**config.mk**
```make
export PLATFORM = ihp-sg13g2
export DESIGN_NAME = multicycle_control_fsm
export DESIGN_NICKNAME = d
export VERILOG_FILES = /design/src/rtl/multicycle_control_fsm.sv
export SDC_FILE = /design/constraint.sdc
export NUM_CORES = 1
export LEC_CHECK = 0
export ABC_AREA = 0
export BUFFER_PORTS_ARGS = -buffer_cell sg13g2_buf_4
export CAP_MARGIN = 10
export CORE_MARGIN = 20
export CORE_UTILIZATION = 41
export CTS_CLUSTER_DIAMETER = 50
export DETAILED_ROUTE_END_ITERATION = 16
export PLACE_DENSITY = 0.69
export REMOVE_ABC_BUFFERS = 1
export SLEW_MARGIN = 20
export SYNTH_ARGS = -nofsm -noshare
export SYNTH_HDL_FRONTEND = slang
export SYNTH_SLANG_ARGS = --single-unit
```
**constraint.sdc**
```tcl
create_clock -name clk -period 3.25 [get_ports clk]
set_input_delay 0.65 -clock clk [delete_from_list [all_inputs] [get_ports clk]]
set_output_delay 0.65 -clock clk [all_outputs]
set_load 0.03 [all_outputs]
```
**src/rtl/multicycle_control_fsm.sv**
```systemverilog
// Multicycle RV32I control FSM.
// Moore controls are registered from the next state; fetch strobes follow mem_ready.
module multicycle_control_fsm (
    input  logic       clk,
    input  logic       rst_n,
    input  logic [6:0] opcode,
    input  logic       zero,
    input  logic       mem_ready,
    output logic       PCWrite,
    output logic       PCWriteCond,
    output logic       IorD,
    output logic       IRWrite,
    output logic       RegWrite,
    output logic       MemRead,
    output logic       MemWrite,
    output logic       ALUSrcA,
    output logic       PCSource,
    output logic [1:0] MemToReg,
    output logic [1:0] ALUSrcB,
    output logic [1:0] ALUOp,
    output logic [3:0] state_o,
    output logic       illegal_o
);

    typedef enum logic [3:0] {
        FETCH    = 4'd0,
        DECODE   = 4'd1,
        EXEC_R   = 4'd2,
        EXEC_I   = 4'd3,
        MEM_ADDR = 4'd4,
        MEM_RD   = 4'd5,
        MEM_WR   = 4'd6,
        WB_ALU   = 4'd7,
        WB_MEM   = 4'd8,
        BRANCH   = 4'd9,
        JAL      = 4'd10,
        LUI      = 4'd11,
        TRAP     = 4'd12
    } state_t;

    state_t state;
    state_t nxt;
    logic   run;
    logic   is_store;
    logic   jal_pcw;
    logic   fetch_go;

    // zero only matters to the datapath (it gates PCWriteCond there)
    logic   unused_zero;
    assign unused_zero = zero;

    // run holds the machine idle in FETCH for the first edge after reset
    assign fetch_go = run && (state == FETCH) && mem_ready;
    assign IRWrite  = fetch_go;
    assign PCWrite  = jal_pcw | fetch_go;
    assign state_o  = state;

    // Next-state selection
    always_comb begin
        nxt = state;
        if (!run) begin
            nxt = FETCH;
        end else begin
            case (state)
                FETCH:    nxt = mem_ready ? DECODE : FETCH;
                DECODE: begin
                    case (opcode)
                        7'b0110011: nxt = EXEC_R;
                        7'b0010011: nxt = EXEC_I;
                        7'b0000011: nxt = MEM_ADDR;
                        7'b0100011: nxt = MEM_ADDR;
                        7'b1100011: nxt = BRANCH;
                        7'b1101111: nxt = JAL;
                        7'b0110111: nxt = LUI;
                        default:    nxt = TRAP;
                    endcase
                end
                EXEC_R:   nxt = WB_ALU;
                EXEC_I:   nxt = WB_ALU;
                MEM_ADDR: nxt = is_store ? MEM_WR : MEM_RD;
                MEM_RD:   nxt = mem_ready ? WB_MEM : MEM_RD;
                MEM_WR:   nxt = mem_ready ? FETCH : MEM_WR;
                WB_ALU:   nxt = FETCH;
                WB_MEM:   nxt = FETCH;
                BRANCH:   nxt = FETCH;
                JAL:      nxt = FETCH;
                LUI:      nxt = FETCH;
                TRAP:     nxt = TRAP;
                default:  nxt = FETCH;
            endcase
        end
    end

    // State register with Moore controls decoded from the next state
    always_ff @(posedge clk or negedge rst_n) begin
        if (!rst_n) begin
            state       <= FETCH;
            run         <= 1'b0;
            is_store    <= 1'b0;
            jal_pcw     <= 1'b0;
            PCWriteCond <= 1'b0;
            IorD        <= 1'b0;
            RegWrite    <= 1'b0;
            MemRead     <= 1'b0;
            MemWrite    <= 1'b0;
            ALUSrcA     <= 1'b0;
            PCSource    <= 1'b0;
            MemToReg    <= 2'b00;
            ALUSrcB     <= 2'b00;
            ALUOp       <= 2'b00;
            illegal_o   <= 1'b0;
        end else begin
            state <= nxt;
            run   <= 1'b1;
            if (state == DECODE) begin
                is_store <= (opcode == 7'b0100011);
            end
            jal_pcw     <= 1'b0;
            PCWriteCond <= 1'b0;
            IorD        <= 1'b0;
            RegWrite    <= 1'b0;
            MemRead     <= 1'b0;
            MemWrite    <= 1'b0;
            ALUSrcA     <= 1'b0;
            PCSource    <= 1'b0;
            MemToReg    <= 2'b00;
            ALUSrcB     <= 2'b00;
            ALUOp       <= 2'b00;
            illegal_o   <= 1'b0;
            case (nxt)
                FETCH: begin
                    MemRead <= 1'b1;
                    ALUSrcB <= 2'b01;
                end
                DECODE: begin
                    ALUSrcB <= 2'b10;
                end
                EXEC_R: begin
                    ALUSrcA <= 1'b1;
                    ALUOp   <= 2'b10;
                end
                EXEC_I: begin
                    ALUSrcA <= 1'b1;
                    ALUSrcB <= 2'b10;
                    ALUOp   <= 2'b10;
                end
                MEM_ADDR: begin
                    ALUSrcA <= 1'b1;
                    ALUSrcB <= 2'b10;
                end
                MEM_RD: begin
                    MemRead <= 1'b1;
                    IorD    <= 1'b1;
                end
                MEM_WR: begin
                    MemWrite <= 1'b1;
                    IorD     <= 1'b1;
                end
                WB_ALU: begin
                    RegWrite <= 1'b1;
                end
                WB_MEM: begin
                    RegWrite <= 1'b1;
                    MemToReg <= 2'b01;
                end
                BRANCH: begin
                    ALUSrcA     <= 1'b1;
                    ALUOp       <= 2'b01;
                    PCWriteCond <= 1'b1;
                    PCSource    <= 1'b1;
                end
                JAL: begin
                    RegWrite <= 1'b1;
                    MemToReg <= 2'b10;
                    jal_pcw  <= 1'b1;
                    PCSource <= 1'b1;
                end
                LUI: begin
                    RegWrite <= 1'b1;
                    MemToReg <= 2'b11;
                end
                TRAP: begin
                    illegal_o <= 1'b1;
                end
                default: ;
            endcase
        end
    end

endmodule
```
### Word-level counts from Yosys, hierarchy flattened

Index checks and enable logic that the tools add are counted.

| word-level totals | value |
|---|---|
| output and inout bits | 20 |
| input bits | 11 |
| bits in registers | 21 |

| cells by class | value |
|---|---|
| reductions and logical operators | 13 |
| muxes and demuxes | 19 |
| bitwise gates (word level) | 1 |
| equal/unequal tests | 26 |

Operators by type and width:

| kind | number |
|---|---|
| $eq 4x3->1 const B | 7 |
| $pmux 4 s7 | 1 |
| $eq 4x4->1 const B | 6 |
| $pmux 4 s6 | 1 |
| $eq 7x6->1 const B | 3 |
| $eq 4x2->1 const B | 4 |
| $eq 7x7->1 const B | 2 |
| $reduce_or 2->1 | 6 |
| $mux 1 | 10 |
| $eq 4x1->1 const B | 2 |
| $logic_not 4->1 | 2 |
| $mux 4 | 2 |
| $pmux 2 s2 | 2 |
| $reduce_or 4->1 | 2 |
| $eq 7x2->1 const B | 1 |
| $eq 7x5->1 const B | 1 |
| $pmux 2 s3 | 1 |
| $mux 3 | 1 |
| $reduce_or 3->1 | 1 |
| $logic_and 1x1->1 | 2 |
| $mux 2 | 1 |
| $or 1x1->1 | 1 |

### Depth between registers and ports, before layout

Gate-level depths: netlist of run 1.

| logic depth | value |
|---|---|
| depth in word-level cells | 8 |
| mapped depth | 7 |

### Worst setup path after synthesis of run 1

Ideal clock, no wire load.

| timing path | value |
|---|---|
| path type | in2out |
| start point | input opcode[3] |
| end point | output PCWrite |
| slack | 922 ps |
| buffers on the path | 1 |
| data required time | 2600 ps |
| cell stages on the path | 7 |
| arrival | 1678 ps |
| cell sequence | nand3b_1 > and4_1 > a22oi_1 > and3_2 > buf_8 > nand3b_1 > o21ai_1 |

RTL lines:

| what | line | source |
|---|---|---|
| start: declaration | 6 | `input logic [6:0] opcode,` |
| end: declaration | 9 | `output logic PCWrite,` |

==> results of run 1 <==
==> state kept, by name, indices dropped and copies added (netlist names) <==
register,flops
MemWrite,1
IorD,1
MemToReg,2
state_o,4
run,1
ALUOp,2
ALUSrcA,1
ALUSrcB,2
RegWrite,1
jal_pcw,1
is_store,1
illegal_o,1
PCSource,1
MemRead,1
==> cell usage after synthesis, types with 2 or more instances <==
cell type	count
nand2_1	9
a21o_1	4
a21oi_1	7
and3_1	3
nand2_2	2
nor2_1	7
or2_1	2
nand3_1	4
xnor2_1	2
nand4_1	3
or4_1	2
nand2b_1	5
nor3_1	4
and2_1	2
inv_1	8
nand3b_1	6
and4_1	2
nor2b_1	4
dfrbpq_1	20
a22oi_1	2
or3_1	3
o21ai_1	6
a221oi_1	2
==> critical path: stages <==
cell	delay, ps
buf_4	70
nand3b_1	130
or2_1	170
a22oi_1	140
and3_2	210
nand3b_1	150
o21ai_1	140
buf_4	140
==> power by group <==
part / switching, W / total (W) / internal [W]
clock: 0.0000466 / 0.0000773 / 0.0000306
sequential: 0.0000244 / 0.000423 / 0.000399
combinational: 0.000212 / 0.000369 / 0.000157
total: 0.000283 / 0.000870 / 0.000587
==> cell type report <==
type | instances | share of cell area
Clock buffer | 5 | 0.0190
Inverter | 8 | 0.0182
Multi-Input combinational cell | 84 | 0.358
Sequential cell | 20 | 0.410
Tie cell | 1 | 0.00304
Timing Repair Buffer | 34 | 0.191
==> worst paths after layout <==
check | startpoint | endpoint | slack, ps | cells after the start
setup / recovery | opcode[4] | PCWrite | 800 | 8
hold / removal | is_store$_DFFE_PN0P_ | is_store$_DFFE_PN0P_ | 330 | 2
setup reg to reg | state_o[0]$_DFF_PN0_ | ALUSrcA$_DFF_PN0_ | 1690 | 7
hold reg to reg | is_store$_DFFE_PN0P_ | is_store$_DFFE_PN0P_ | 330 | 2
max in group asynchronous | rst_n | MemToReg[1]$_DFF_PN0_ | 2310 | 2
min in group asynchronous | rst_n | IorD$_DFF_PN0_ | 660 | 1
==> cell usage in the layout, fill, tap and decap left out, drive strengths merged <==
cell	synthesis	layout
a21o	4	4
a21oi	7	7
a221oi	2	2
a22oi	2	2
and2	2	2
and3	4	4
and4	2	2
buf	3	39
dfrbpq	20	20
inv	8	8
nand2	11	11
nand2b	5	5
nand3	4	4
nand3b	6	6
nand4	3	3
nor2	8	8
nor2b	4	4
nor3	4	4
nor4	1	1
o21ai	6	6
or2	2	2
or3	3	3
or4	2	2
tiehi	1	1
xnor2	2	2
==> per-layer routing <==
metal   vias up  global-route usage  share of wire
Metal3        4              0.0639           0.39
Metal4        0                   0         0.0026
Metal2      394               0.123           0.61
Metal5        -                   0              0
Metal1      493                   -              -
==> per-stage QoR <==
stage,power [W],cells,area [µm²],hold WS [ps]
2_1_floorplan,0.000659,113,1890,287
3_3_place_gp,0.000792,147,2340,309
3_5_place_dp,0.000800,147,2340,312
4_1_cts,0.000876,152,2390,327
5_1_grt,0.000917,152,2390,356
6_report,0.000870,152,2390,328
==> kinds of logic after synthesis <==
group | count (synthesis) | synth area share
simple gates | 61 | 0.315
compound gates | 21 | 0.114
flops | 20 | 0.509
buf+inv | 11 | 0.0434
xor+xnor | 2 | 0.0151
other cells | 1 | 0.00377
==> results.cfg, run 1 <==
[final_layout]
regArea_um2 = 980
finalCoreUtilization = 0.545
fillerInstances = 267
synthToLayoutAreaGrowth_pct = 24.0
area_taken_by_multi_input_logic_gates_um2 = 855
layout.nets = 165
insertedDiodeCount = 0
layout-drive-gt1-share = 0.250

[timing]
final.setup.tns_ps = 0
fmax_ghz = 0.408
hold_viol = 0
fin_ws_ps = 797
drv_fanout = 0
unrepaired_setup_endpoints_after_global_routing = false
setup-violations-final = 0
layout_min_cycle_time_ps = 2450
fin_worst_skew_ps = 5.99
final-max-slew-violation-count = 0
worstMarginPinSlew_ps = 216
max-slew-margin-rel = 0.914
crit_share_post_route = 0.755

[route]
drt-wirelength-per-cell_um = 23.2
detailedRoute.firstPassIterationCount = 4
drt-metal2-wl_um = 2140
wl_um = 3530
vias_after_detailed_routing = 891
number_of_vias_per_cell_after_detailed_routing = 5.86
drt.antenna.violating_nets = 0
wl_metal4_um = 9
route.metal3.wl_um = 1370
initialDrtViolationCount = 41
drc_errors = 0

[die]
nWellTaps = 0
placement_rows = 17
placeableCoreArea_mm2 = 0.00438
fp.dieArea_mm2 = 0.0118
start_util = 0.440
die_width_um = 109
io_pins = 31
die-height_um = 109

[global_route]
first_global_vias = 956
number_of_antenna_violations_at_the_first_check_in_global_routing = 0
gr-total-overflow = 0
grt_pass1_wl_um = 6030
grt_max_degree = 9
grt_use_total = 0.0446

[synthesis]
yosys_most_used_dff = dfrbpq_1
synth_area_per_cell_um2 = 16.6
synthCells = 116
yosysWarningCount = 1
post_synth_num_cell_types = 30
synth_largest_area_cell = dfrbpq_1
synth.yosys.seq_area_share = 0.509
synth_top_cell_area_share = 0.509
ys_top_cells_by_area = dfrbpq_1 51%, nand3b_1 4.0%, nand2_1 3.4%, a21oi_1 3.3%, o21ai_1 2.8%
syn-cell-area_mm2 = 0.00193
ys_ff_latch = 20

[place]
detailedPlacementHpwl_um = 2870
finalWeightedCongestion = 0.492
io_buffer_count = 29
place_ws_ps = 814

[job]
max_cap_viol_count = 0

[clock_network]
cts_made_buffers = 5
worst_setup_hold_path_clk_slew_ps = 50
tritoncts = done
cts_root_buf = buf_2
cts.sinks = 20
cts_setup_buffers = 0
clock_insertion_delay_at_the_later_pin_of_the_skew_report_ps = 180
ctsLongestPathBuffers = 2
hold_buffers = 0
cts-htree-levels = 2
cts_resized = 0

[power]
p_leak_nw = 135
ir_worst_vdd_mv = 4.29
pwr_density_cell_mw_per_mm2 = 364

[worst_setup_path]
crit_required_ps = 2600
worst_setup_path_start_kind = input port
worstPathArrival_ps = 1800
cp_max_fo = 6
crit_type = input port to output pin
endpoint_kind = output pin

[status]
outcome = completed

[worst_hold_path]
worst_hold_path_type = flop to flop
(Power assumes the default switching activity.)
==> run 2, diff against run 1 <==
Settings changed: PLACE_DENSITY 0.69 to 0.72.
Clock period 3.25 ns to 2 ns, I/O delays scaled along.
==> results.cfg, run 2 (same netlist as run 1, synthesis figures left out) <==
[final_layout]
largest_register_ff_count = 4
finalCoreUtilization = 0.552
layout-drive-gt1-share = 0.244
insertedDiodeCount = 0
layout.nets = 169
final_common_cell = buf_4
mostFrequentLayoutCells = 29 x buf_4, 20 x dfrbpq_1, 9 x nand2_1, 9 x buf_1, 8 x inv_1
synthToLayoutAreaGrowth_pct = 25.5
final_cell_area_mm2 = 0.00242

[worst_setup_path]
worst_path_max_delay_cell = and3_2
number_of_buffers_and_inverters_on_the_critical_path = 2
cp_slowest_stage_delay_ps = 190
r2r_slack_ps = 500
worst_setup_path_start_kind = input port
worstPathCellList = buf_4 > nand3b_1 > or2_1 > a22oi_1 > and3_2 > nand3b_1 > o21ai_1 > buf_4
worstPathArrival_ps = 1530
kind_of_cell_with_the_highest_combined_delay_on_the_critical_path = simple AND/OR/NAND/NOR gates
crit_type = input port to output pin
r2r_cells = 7
cp_max_fo = 6
crit_required_ps = 1600
endpoint_kind = output pin
cp_num_cells = 8

[timing]
final-max-slew-violation-count = 0
fmax_ghz = 0.519
layout_min_cycle_time_ps = 1930
drv_fanout = 0
worstMarginPinSlew_ps = 218
max-slew-margin-rel = 0.913
crit_share_post_route = 0.963
setup-violations-final = 0
hold_viol = 0
fin_worst_skew_ps = 1.90
fin_hold_ws_ps = 329
fin_ws_ps = 74.3

[clock_network]
cts-htree-levels = 2
hold_buffers = 0
ctsLongestPathBuffers = 2
cts.sinks = 20
cts_root_buf = buf_2
clock_insertion_delay_at_the_later_pin_of_the_skew_report_ps = 180
cts_made_buffers = 5
tritoncts = done
worst_setup_hold_path_clk_slew_ps = 50

[die]
placement_rows = 17
nWellTaps = 0
placeableCoreArea_mm2 = 0.00438
io_pins = 31
start_util = 0.440
die-height_um = 109
die_width_um = 109
fp.dieArea_mm2 = 0.0118

[route]
number_of_vias_per_cell_after_detailed_routing = 5.83
vias_after_detailed_routing = 910
drt-wirelength-per-cell_um = 22.9
wl_um = 3570
detailedRoute.firstPassIterationCount = 4
initialDrtViolationCount = 35
drc_errors = 0
drt.antenna.violating_nets = 0

[global_route]
number_of_antenna_violations_at_the_first_check_in_global_routing = 0
grt_use_total = 0.0432
grt_max_degree = 9
grt_pass1_wl_um = 5770
gr-total-overflow = 0
first_global_vias = 940

[job]
max_cap_viol_count = 0

[status]
outcome = completed

[place]
place_ws_ps = 77.3
io_buffer_count = 29
finalWeightedCongestion = 0.491
placed_area_mm2 = 0.00234
detailedPlacementHpwl_um = 2830

[power]
p_switching_w = 0.000458
pwr_density_cell_mw_per_mm2 = 588
pwr-share-seq = 0.485
fin_total_pwr_w = 0.00142
power_report.internal_total_w = 0.000964
ir_worst_vdd_mv = 7.16
comb_power_share = 0.428
p_leak_nw = 137
clock_power_share = 0.088
sw_frac_of_total = 0.322

[worst_hold_path]
worst_hold_path_type = flop to flop
count_of_cells_along_the_worst_hold_path = 2
[run 2: worst paths after layout]
| kind | startpoint | end |
|---|---|---|
| setup / recovery | opcode[4] | PCWrite |
| max in group asynchronous | rst_n | ALUOp[0]$_DFF_PN0_ |
| min in group asynchronous | rst_n | PCSource$_DFF_PN0_ |
| hold reg to reg | is_store$_DFFE_PN0P_ | is_store$_DFFE_PN0P_ |
| hold / removal | is_store$_DFFE_PN0P_ | is_store$_DFFE_PN0P_ |
| setup reg to reg | state_o[0]$_DFF_PN0_ | ALUSrcB[1]$_DFF_PN0_ |
[run 2: final cells by class]
class / instances / area, µm²
multi-input combinational: 84 / 855
clock buffer: 5 / 45.4
inverter: 8 / 43.5
timing repair buffer: 38 / 486
fill: 246 / 1960
tie: 1 / 7.26
sequential: 20 / 980
[run 2: power groups by stage]
| stage | registers (W) | logic [W] | clock network, W |
|---|---|---|---|
| after floorplan | 0.000764 | 0.000307 | 0 |
| after global placement | 0.000697 | 0.000588 | 0 |
| after detailed placement | 0.000698 | 0.000595 | 0 |
| after CTS | 0.000689 | 0.000596 | 0.000129 |
| after global routing | 0.000694 | 0.000664 | 0.000142 |
| final | 0.000689 | 0.000608 | 0.000125 |
[run 2: repair_timing]
item	CTS	global route
setup endpoints to repair	0	1
gates resized for setup	0	0
setup buffers	0	4
hold endpoints to repair	0	0
[run 2: per-layer routing]
layer / share of wire / wire (µm) / vias to the layer above / global-route usage
Metal1: - / - / 501 / -
Metal2: 0.62 / 2220 / 399 / 0.124
Metal3: 0.37 / 1320 / 10 / 0.0576
Metal4: 0.0070 / 25 / 0 / 0
Metal5: 0 / 0 / - / 0
[run 2: worst reg2reg max path: stages (launching register included)]
cell and delay, ps:
dfrbpq_1 270, buf_1 170, and3_1 190, nand4_1 190, and3_2 180, buf_1 140
or3_1 170, a21oi_1 70
[run 2: per-stage QoR]
stage / cells / TNS (ps)
after global routing: 156 / -9.49
after detailed placement: 147 / 0
after floorplan: 113 / 0
after global placement: 147 / 0
final: 156 / 0
after CTS: 152 / 0
